### config.mk
export PLATFORM = asap7
export DESIGN_NAME = ternary_sampler
export DESIGN_NICKNAME = d
export VERILOG_FILES = /design/src/rtl/ntru_pkg.sv /design/src/rtl/mod3_u8.sv /design/src/rtl/ternary_sampler.sv
export SDC_FILE = /design/constraint.sdc
export NUM_CORES = 1
export LEC_CHECK = 0
export BUFFER_PORTS_ARGS = -buffer_cell BUFx2_ASAP7_75t_R
export CORE_MARGIN = 1.2
export CORE_UTILIZATION = 50
export CORNER = TC
export DETAILED_ROUTE_END_ITERATION = 10
export PLACE_DENSITY = 0.73
export SYNTH_ARGS = -nofsm -noshare
export SYNTH_HDL_FRONTEND = slang
export SYNTH_SLANG_ARGS = --single-unit
export TNS_END_PERCENT = 30
### constraint.sdc
# times in ps, capacitances in fF
create_clock -name clk -period 1393 [get_ports clk]
set_clock_uncertainty 20 [all_clocks]
set_input_delay 417.9 -clock clk [delete_from_list [all_inputs] [get_ports clk]]
set_output_delay 417.9 -clock clk [all_outputs]
set_load 2 [all_outputs]
### src/rtl/ntru_pkg.sv
// Shared NTRU definitions: default polynomial length, trit encoding and sampler FSM states.
package ntru_pkg;

  localparam int unsigned NTRU_N = 701;

  typedef enum logic [1:0] {
    TRIT_ZERO = 2'b00,
    TRIT_POS  = 2'b01,
    TRIT_NEG  = 2'b10
  } trit_t;

  typedef enum logic [1:0] {
    ST_IDLE,
    ST_SAMPLE,
    ST_PAD,
    ST_FLUSH
  } state_t;

endpackage

### src/rtl/mod3_u8.sv
// Combinational reduction of an unsigned byte mod 3 into a trit, by repeated nibble/pair folding
// (16 = 4 = 1 mod 3, so digit sums preserve the residue).
module mod3_u8
  import ntru_pkg::*;
(
  input  logic [7:0] x,
  output trit_t      r
);

  logic [4:0] s1;
  logic [3:0] s2;
  logic [2:0] s3;
  logic [1:0] s4;

  always_comb begin
    s1 = 5'(x[7:4]) + 5'(x[3:0]);      // 0..30
    s2 = 4'(s1[4]) + s1[3:0];          // 0..15
    s3 = 3'(s2[3:2]) + 3'(s2[1:0]);    // 0..6
    s4 = 2'(s3[2]) + s3[1:0];          // 0..3, where 3 is residue 0
    case (s4)
      2'd1:    r = TRIT_POS;
      2'd2:    r = TRIT_NEG;
      default: r = TRIT_ZERO;
    endcase
  end

endmodule

### src/rtl/ternary_sampler.sv
// Samples one ternary polynomial from an 8-bit coin stream; coefficient N-1 is forced to zero.
// Optional TERNARY_SAMPLER_BIAS_REJECT_EN drops byte 0xFF so the mod-3 map is exactly uniform.
module ternary_sampler
  import ntru_pkg::*;
#(
  parameter int unsigned N     = NTRU_N,
  parameter int unsigned IDX_W = $clog2(N)
) (
  input  logic             clk,
  input  logic             rst,
  input  logic             start,
  input  logic [7:0]       coins,
  input  logic             coins_valid,
  output logic             coins_ready,
  output logic [1:0]       coef,
  output logic [IDX_W-1:0] coef_idx,
  output logic             coef_last,
  output logic             coef_valid,
  input  logic             coef_ready,
  output logic             busy,
  output logic             done
);

  localparam logic [IDX_W-1:0] IDX_LAST   = IDX_W'(N - 1);
  localparam logic [IDX_W-1:0] IDX_PENULT = IDX_W'(N - 2);

  state_t           state_q, state_d;
  logic [IDX_W-1:0] cnt_q, cnt_d;
  logic [1:0]       coef_d;
  logic [IDX_W-1:0] idx_d;
  logic             last_d;
  logic             valid_d;
  logic             done_d;
  logic             slot_free;
  logic             byte_drop;
  trit_t            trit;

  mod3_u8 u_mod3 (
    .x (coins),
    .r (trit)
  );

`ifdef TERNARY_SAMPLER_BIAS_REJECT_EN
  assign byte_drop = (coins == 8'hFF);
`else
  assign byte_drop = 1'b0;
`endif

  assign busy = (state_q != ST_IDLE);

  // State and output-slot registers
  always_ff @(posedge clk or negedge rst) begin
    if (!rst) begin
      state_q    <= ST_IDLE;
      cnt_q      <= '0;
      coef       <= 2'b00;
      coef_idx   <= '0;
      coef_last  <= 1'b0;
      coef_valid <= 1'b0;
      done       <= 1'b0;
    end else begin
      state_q    <= state_d;
      cnt_q      <= cnt_d;
      coef       <= coef_d;
      coef_idx   <= idx_d;
      coef_last  <= last_d;
      coef_valid <= valid_d;
      done       <= done_d;
    end
  end

  // Next state and slot contents; a drain and a reload may coincide for full throughput
  always_comb begin
    state_d     = state_q;
    cnt_d       = cnt_q;
    coef_d      = coef;
    idx_d       = coef_idx;
    last_d      = coef_last;
    valid_d     = coef_valid;
    done_d      = 1'b0;
    coins_ready = 1'b0;
    slot_free   = !coef_valid || coef_ready;

    if (coef_valid && coef_ready) valid_d = 1'b0;

    unique case (state_q)
      ST_IDLE: begin
        if (start) begin
          state_d = ST_SAMPLE;
          cnt_d   = '0;
        end
      end
      ST_SAMPLE: begin
        coins_ready = slot_free;
        if (coins_valid && slot_free && !byte_drop) begin
          coef_d  = trit;
          idx_d   = cnt_q;
          last_d  = 1'b0;
          valid_d = 1'b1;
          cnt_d   = cnt_q + IDX_W'(1);
          if (cnt_q == IDX_PENULT) state_d = ST_PAD;
        end
      end
      ST_PAD: begin
        if (slot_free) begin
          coef_d  = TRIT_ZERO;
          idx_d   = IDX_LAST;
          last_d  = 1'b1;
          valid_d = 1'b1;
          cnt_d   = IDX_LAST;
          state_d = ST_FLUSH;
        end
      end
      ST_FLUSH: begin
        if (coef_valid && coef_ready) begin
          valid_d = 1'b0;
          last_d  = 1'b0;
          done_d  = 1'b1;
          state_d = ST_IDLE;
        end
      end
      default: state_d = ST_IDLE;
    endcase
  end

endmodule

==> results.md, run 1 <==
* Period Utilization, post-route at 0.7027
* Post-route setup TNS at 0 ps
* Sw Ratio at 0.3469
* Clock buffer count from CTS at 3
* HP Start: coef[0]$_DFFE_PN0P_
* CTS resizes at 0
* Yosys Warn Count at 1
* Class of the worst hold path: reg -> reg
* Filler cells at 272
* Synth cell types at 33
* Crit path time final at 978.9 ps
* Count leader, synth: INVx1
* Hold EP: coef[0]$_DFFE_PN0P_
* Top cell type's share of synthesized area at 0.4169
* Async set-or-reset flop fraction in the synthesized netlist at 1.000
* # nets final at 248
* Clk Tree Root Cell: BUFx2
* Internal power contribution at 0.02200 mW
* Seq pwr share at 0.447
* Syn avg cell area at 0.1372 sq um
* Internal reg-to-reg setup slack at 1064 ps
* Clock buffer depth at 2
* DR vias at 1785
* Post-synth top cells: INVx1 (31), DFFASRHQNx1 (27), AO21x1 (16)
* Crit. End Element: primary output
* Ys flop type: DFFASRHQNx1
* DPL Wire Length at 347.9 um
* Final WL at 445 um
* Data required, critical path at 955 ps
* Total Die Area at 88.49 sq um
* Element type at the critical path start: input port
* Post-synthesis sequential area ratio at 0.4169
* Share of cells above drive strength 1 at 0.3074
* CP Cell Sequence: BUFx2 -> OR2x2 -> AND3x1 -> BUFx2
* Global route total overflow at 0
* CTS tree: done
* Setup Fix Bufs, Post-CTS at 0
* Critical-path top delay cell: AND3x1
* P_sw at 0.01170 mW
* Drt via density at 6.352
* Pwr per Cell Area at 1168 mW/mm^2
* Yosys reg bits at 27
* TritonRoute pass-1 iters at 4
* Total Routing Usage GR at 0.06435
* RSZ-0062 raised after global routing: no
* Slew @ Worst Pin at 137.2 ps
* Maximum vdd ir drop at 0.0003445 V
* Final Max Tran Viols at 0
* Crit path kind: in -> out
* Die height at 9.407 um
* Area leader, netlist: DFFASRHQNx1
* Die W at 9.407 um
* # rows at 25
* DRC viols at 0
* Leak pwr at 22.68 nW
* Clock group share of total power at 0.284
* Layout overhead on the synthesized area at 17.58%
* Vias in the first global route at 1633
* Antenna cells at 0
* Synthesized cell area at 24.55 sq um
* Io pins at 30
* Combinational power share at 0.270
* Clock latency on the worst-skew pair at 51 ps
* First-pass GRT wire length at 743 um
* Core Util, Final at 0.6188
* Hold buffer count at CTS at 0
* Iteration-0 DRC Markers at 34
* Worst path max stage delay at 43 ps
* Critical Path Most Common Cell: BUFx2
* Cell family with the largest share of critical-path delay: simple AND/OR/NAND/NOR gates
* Max frequency at 1.022 GHz
* PortBufs at 29
* GP Congestion at 0.5104
* Starting Density at 0.5263
* CP max FO at 10
* Worst EP arrival at 541 ps
* Worst r2r path cells at 6
* Core Footprint at 46.66 sq um
* Max-slew headroom at the worst pin at 0.5713
* Largest net degree at the start of global routing at 28
* Mapped Cells at 179
* Crit Reg-Reg Endpoint: cnt_q[7]$_DFFE_PN0P_
* Worst R2R Start: state_q[0]$_DFFE_PN0P_
* Final Hold Fails at 0
* Avg WL per Cell at 1.584 um
* CP Buf/Inv Count at 2
* CTS Sinks at 27
* Clock Pin Slew Worst Setup and Hold Paths at 43 ps
* Top post-synthesis cells by area: DFFASRHQNx1 (42%), AO21x1 (5.7%), INVx1 (5.5%)
* Max-cap viol count at 0
* Htree depth at 1
* Status: completed
* Final ANT Viol Nets at 0
* Setup violators final at 0
* Worst Hold Path Cells at 1
* Power Total at 0.03372 mW
==> power by group through the flow <==
stage	Sequential, mW	Clock, mW	Combinational (mW)
floorplan	0.0157	0	0.00721
global placement	0.0157	0	0.00904
detailed placement	0.0157	0	0.00909
CTS	0.0151	0.00974	0.00911
global route	0.0151	0.0103	0.00961
finish	0.0151	0.00956	0.00910
==> per-stage QoR <==
stage	hold slack, ps	worst slack, ps	cell area [sq um]	instances
after floorplan	35.09	445.7	25.69	205
after global placement	38.63	415.6	28.58	277
after detailed placement	37.62	414.5	28.58	277
after CTS	36.37	414.6	28.87	281
after global routing	38.50	408.7	28.87	281
final	36.86	414.1	28.87	281
==> worst register-to-register path: stages (launching register included) <==
cell and delay [ps]:
DFFASRHQNx1 102, INVx3 29, AND4x1 72, OR2x2 48, OA21x2 26, OAI21x1 9, AND2x2 23
==> worst max path at each step <==
stage / start / end / slack [ps] / depth (start not counted)
global placement: coef_ready / coins_ready / 416 / 4
CTS: coef_ready / coins_ready / 415 / 4
finish: coef_ready / coins_ready / 414 / 4
floorplan: coef_ready / coins_ready / 446 / 4
detailed placement: coef_ready / coins_ready / 415 / 4
global route: coef_ready / coins_ready / 409 / 4
==> state kept, by name, indices dropped and copies added (netlist names) <==
name,cells
coef,2
coef_valid,1
coef_last,1
done,1
cnt_q,10
state_q,2
coef_idx,10
==> layer usage <==
layer	GRT usage	wire length, um	vias to the layer above	part of all wire
M1	-	-	680	-
M2	0.1522	181	988	0.41
M3	0.1227	213	104	0.48
M4	0.02222	40	13	0.090
M5	0.01638	10	0	0.022
M6	0	0	0	0
M7	0	0	-	0
==> kinds of logic (layout without fill, tap and decap cells) <==
group | Yosys count | in the layout | share of synthesized area
compound gates | 54 | 54 | 0.2464
simple gates | 48 | 48 | 0.1805
buf+inv | 40 | 66 | 0.08907
flops | 27 | 27 | 0.4169
xor+xnor | 6 | 6 | 0.04038
fa+ha+maj | 3 | 3 | 0.02494
other cells | 1 | 27 | 0.001781
==> placed cells by master (no fill, tap or decap), types with 2 or more instances in the layout <==
master and count:
BUFx2 33, AND4x1 5, OAI22x1 3, OR3x1 4, OR4x1 3, OA21x2 9, AND3x1 4, FAx1 3
OR2x2 8, AO32x1 9, INVx1 31, OAI21x1 5, AO22x1 2, INVx3 2, NOR2x1 5, DFFASRHQNx1 27
AOI22x1 5, AO21x1 16, XNOR2x2 2, AND2x2 10, XOR2x2 2, NAND2x1 6, XNOR2x1 2, TIEHIx1 27
OA22x2 3
==> final cells by class <==
class                   count  area [sq um]  area share
well taps                  50         1.458     0.05051
clock buffers               4        0.2916     0.01010
tie cells                  27         1.181     0.04091
repair buffers             29         2.114     0.07323
flip-flops and latches     27         10.24      0.3545
inverters                  33         1.502     0.05202
multi-input cells         111         12.09      0.4187
Note: power is estimated with default switching activity, not from simulation.
==> run 2, diff against run 1 <==
clock period = 1007 ps   (was 1393 ps; I/O delays follow)
==> results.md, run 2 (synthesized netlist as in run 1, its figures left out) <==
* Worst EP arrival at 427 ps
* Final ANT Viol Nets at 0
* Largest net degree at the start of global routing at 28
* Class of the worst hold path: reg -> reg
* Iteration-0 DRC Markers at 40
* Worst Hold Path Cells at 1
* DPL Wire Length at 358.7 um
* Clk Tree Root Cell: BUFx2
* Global route total overflow at 0
* Die height at 9.407 um
* Crit path launch: coef_ready
* DRC viols at 0
* Drt via density at 6.181
* Vias in the first global route at 1673
* Max-slew headroom at the worst pin at 0.5858
* # nets final at 248
* Power Total at 0.05017 mW
* Clock Pin Slew Worst Setup and Hold Paths at 44 ps
* Element type at the critical path start: input port
* DR vias at 1737
* Starting Density at 0.5263
* Status: completed
* Non-filler cells, final at 281
* Crit Reg-Reg Endpoint: cnt_q[7]$_DFFE_PN0P_
* Maximum vdd ir drop at 0.0008189 V
* Setup Fix Bufs, Post-CTS at 0
* Total Die Area at 88.49 sq um
* First-pass GRT wire length at 765 um
* Data required, critical path at 685 ps
* Total Routing Usage GR at 0.06639
* # rows at 25
* Slew @ Worst Pin at 132.5 ps
* CTS resizes at 0
* Hold EP: coef[0]$_DFFE_PN0P_
* Period Utilization, post-route at 0.7436
* Htree depth at 1
* PortBufs at 29
* Final WL at 451 um
* Avg WL per Cell at 1.605 um
* Die W at 9.407 um
* Largest regs: cnt_q (10), coef_idx (10)
* RSZ-0062 raised after global routing: no
* Core Util, Final at 0.6216
* Placed Instances at 277
* Crit. End Element: primary output
* Pwr per Cell Area at 1730 mW/mm^2
* Commonest non-fill, non-tap cell in the layout: BUFx2
* Final Hold Fails at 0
* Clock buffer depth at 2
* Post-route setup TNS at 0 ps
* Clock latency on the worst-skew pair at 53 ps
* CTS tree: done
* Internal reg-to-reg setup slack at 676 ps
* Crit path time final at 748.8 ps
* PnR worst setup slack at 258.2 ps
* Final Cell Area at 29.00 sq um
* Final Max Tran Viols at 0
* Setup violators final at 0
* Antenna cells at 0
* Clock buffer count from CTS at 3
* Hold buffer count at CTS at 0
* Placed standard-cell area at 28.58 sq um
* HP Start: coef[0]$_DFFE_PN0P_
* Share of cells above drive strength 1 at 0.3074
* GP Congestion at 0.5107
* Worst R2R Start: state_q[0]$_DFFE_PN0P_
* TritonRoute pass-1 iters at 3
* Crit path kind: in -> out
* Max frequency at 1.336 GHz
* Layout overhead on the synthesized area at 18.11%
* Leak pwr at 22.92 nW
* DP Worst Slack at 260.1 ps
* CTS Sinks at 27
* Worst r2r path cells at 6
* Hold Worst Slack at 35.60 ps
* CP max FO at 10
* Core Footprint at 46.66 sq um
* Io pins at 30
* Highest-count cells in the layout ignoring fill and taps: BUFx2 (32), INVx1 (31), DFFASRHQNx1 (27), TIEHIx1 (27), AO21x1 (16)
* Max-cap viol count at 0
==> run 2: critical path, stage by stage <==
cell    delay (ps)
BUFx2           16
OR2x2           32
AND3x1          44
BUFx2           30
==> run 2: worst max-delay path by stage <==
stage	end
6_report	coins_ready
5_1_grt	coins_ready
4_1_cts	coins_ready
3_5_place_dp	coins_ready
3_3_place_gp	coins_ready
2_1_floorplan	coins_ready
==> run 2: where the power goes <==
part | switching, mW | leakage (nW) | internal [mW]
registers | 0 | 4.52 | 0.0208
clock network | 0.00950 | 0.512 | 0.00726
logic | 0.00704 | 17.9 | 0.00553
total | 0.0165 | 22.9 | 0.0336
==> run 2: per-layer routing <==
layer | track usage | up-vias | wire (um)
M1 | - | 680 | -
M2 | 0.1509 | 963 | 175
M3 | 0.1306 | 81 | 222
M4 | 0.02593 | 13 | 42
M5 | 0.01541 | 0 | 10
M6 | 0 | 0 | 0
M7 | 0 | - | 0
==> run 2: cell type report <==
cell class	instances	area, sq um
fillers	291	17.66
tie cells	27	1.181
flip-flops and latches	27	10.24
repair buffers	29	2.114
well taps	50	1.458
multi-input cells	111	12.09
clock buffers	4	0.4228
inverters	33	1.502
==> run 3, diff against run 2 <==
PLACE_DENSITY = 0.76   (was 0.73)
clock period = 645 ps   (was 1007 ps; I/O delays follow)
==> results.md, run 3 (synthesized netlist as in run 1, its figures left out) <==
* Clock buffer depth at 2
* Critical Path Most Common Cell: BUFx2
* Largest net degree at the start of global routing at 28
* Layout overhead on the synthesized area at 17.93%
* Critical-path top delay cell: AND3x1
* Setup violators final at 0
* First-pass GRT wire length at 737 um
* Class of the worst hold path: reg -> reg
* Filler cells at 275
* GP Congestion at 0.5127
* Max frequency at 1.881 GHz
* Leak pwr at 22.78 nW
* # nets final at 249
* Io pins at 30
* CP max FO at 10
* CP Cell Sequence: BUFx2 -> OR2x2 -> AND3x1 -> BUFx2
* Seq pwr share at 0.442
* DR vias at 1768
* Share of cells above drive strength 1 at 0.3103
* Vias in the first global route at 1655
* Total Routing Usage GR at 0.06327
* Clock latency on the worst-skew pair at 51 ps
* Largest regs: cnt_q (10), coef_idx (10)
* CTS tree: done
* Hold buffer count at CTS at 0
* Slew @ Worst Pin at 127.3 ps
* Status: completed
* Iteration-0 DRC Markers at 35
* PortBufs at 29
* Htree depth at 1
* Starting Density at 0.5263
* P_sw at 0.02561 mW
* CTS resizes at 0
* Element type at the critical path start: input port
* Internal reg-to-reg setup slack at 319 ps
* Commonest non-fill, non-tap cell in the layout: BUFx2
* Final Max Tran Viols at 0
* Final WL at 429 um
* Crit Reg-Reg Endpoint: cnt_q[7]$_DFFE_PN0P_
* Crit path kind: in -> out
* Worst path max stage delay at 44 ps
* Final ANT Viol Nets at 0
* Highest-count cells in the layout ignoring fill and taps: BUFx2 (33), INVx1 (31), DFFASRHQNx1 (27), TIEHIx1 (27), AO21x1 (16)
* Final Hold Fails at 0
* PnR worst setup slack at 113.3 ps
* Core Footprint at 46.66 sq um
* Max-cap viol count at 0
* HP Start: coef[0]$_DFFE_PN0P_
* Pwr per Cell Area at 2538 mW/mm^2
* Die W at 9.407 um
* Global route total overflow at 0
* CP Buf/Inv Count at 2
* DPL Wire Length at 335.6 um
* DRC viols at 0
* Drt via density at 6.270
* DP Worst Slack at 86.29 ps
* Data required, critical path at 432 ps
* TritonRoute pass-1 iters at 4
* Clock group share of total power at 0.283
* Hold EP: coef[0]$_DFFE_PN0P_
* Combinational power share at 0.274
* Crit. End Element: primary output
* Clock Pin Slew Worst Setup and Hold Paths at 43 ps
* Post-route setup TNS at 0 ps
* Internal power contribution at 0.04787 mW
* Worst R2R Start: state_q[0]$_DFFE_PN0P_
* Max-slew headroom at the worst pin at 0.6020
* CTS Sinks at 27
* Antenna cells at 0
* Total Die Area at 88.49 sq um
* Setup Fix Bufs, Post-CTS at 0
* Sw Ratio at 0.3484
* # rows at 25
* Maximum vdd ir drop at 0.0008630 V
* Worst Hold Path Cells at 1
* Clk Tree Root Cell: BUFx2
* Period Utilization, post-route at 0.8243
* Clock buffer count from CTS at 3
* Worst r2r path cells at 6
* Avg WL per Cell at 1.521 um
* RSZ-0062 raised after global routing: no
* Crit path time final at 531.7 ps
* Die height at 9.407 um
* Cell family with the largest share of critical-path delay: simple AND/OR/NAND/NOR gates
* Worst EP arrival at 318 ps
## run 3: metal layers
layer  routed length, um  global-route usage  vias up
M1                     -                   -      682
M3                   205              0.1213       88
M6                     0                   0        0
M7                     0                   0        -
M5                    13             0.01927        0
M4                    39             0.01991       16
M2                   171              0.1477      982
## run 3: stage by stage
stage	power [mW]	instances	instance area (sq um)	hold slack, ps	util
2_1_floorplan	0.04941	205	25.69	35.09	-
3_3_place_gp	0.05378	278	28.66	38.06	0.6144
3_5_place_dp	0.05403	278	28.66	37.70	0.6144
4_1_cts	0.07376	282	28.96	35.55	0.6206
5_1_grt	0.07625	282	28.96	38.09	0.6206
6_report	0.07350	282	28.96	35.27	0.6206
## run 3: layout make-up
cell class                      count  area (sq um)  share of cell area
Multi-Input combinational cell    111         12.09              0.4174
Sequential cell                    27         10.24              0.3535
Timing Repair Buffer               30         2.202             0.07603
Inverter                           33         1.502             0.05186
Tap cell                           50         1.458             0.05035
Tie cell                           27         1.181             0.04079
Clock buffer                        4        0.2916             0.01007
## run 3: worst max path at each step
stage               start                  end  slack [ps]  depth (start not counted)
2_1_floorplan    coins[0]  coef[0]$_DFFE_PN0P_          82                         10
3_3_place_gp     coins[0]  coef[0]$_DFFE_PN0P_          94                         12
3_5_place_dp     coins[0]  coef[0]$_DFFE_PN0P_          86                         12
4_1_cts        coef_ready          coins_ready         114                          4
5_1_grt        coef_ready          coins_ready         107                          4
6_report       coef_ready          coins_ready         113                          4
## run 3: power by group through the flow
| stage | registers, mW | clock network (mW) | logic [mW] |
|---|---|---|---|
| finish | 0.0325 | 0.0208 | 0.0201 |
| global route | 0.0325 | 0.0225 | 0.0212 |
| CTS | 0.0325 | 0.0210 | 0.0202 |
| detailed placement | 0.0339 | 0 | 0.0202 |
| global placement | 0.0338 | 0 | 0.0199 |
| floorplan | 0.0339 | 0 | 0.0156 |
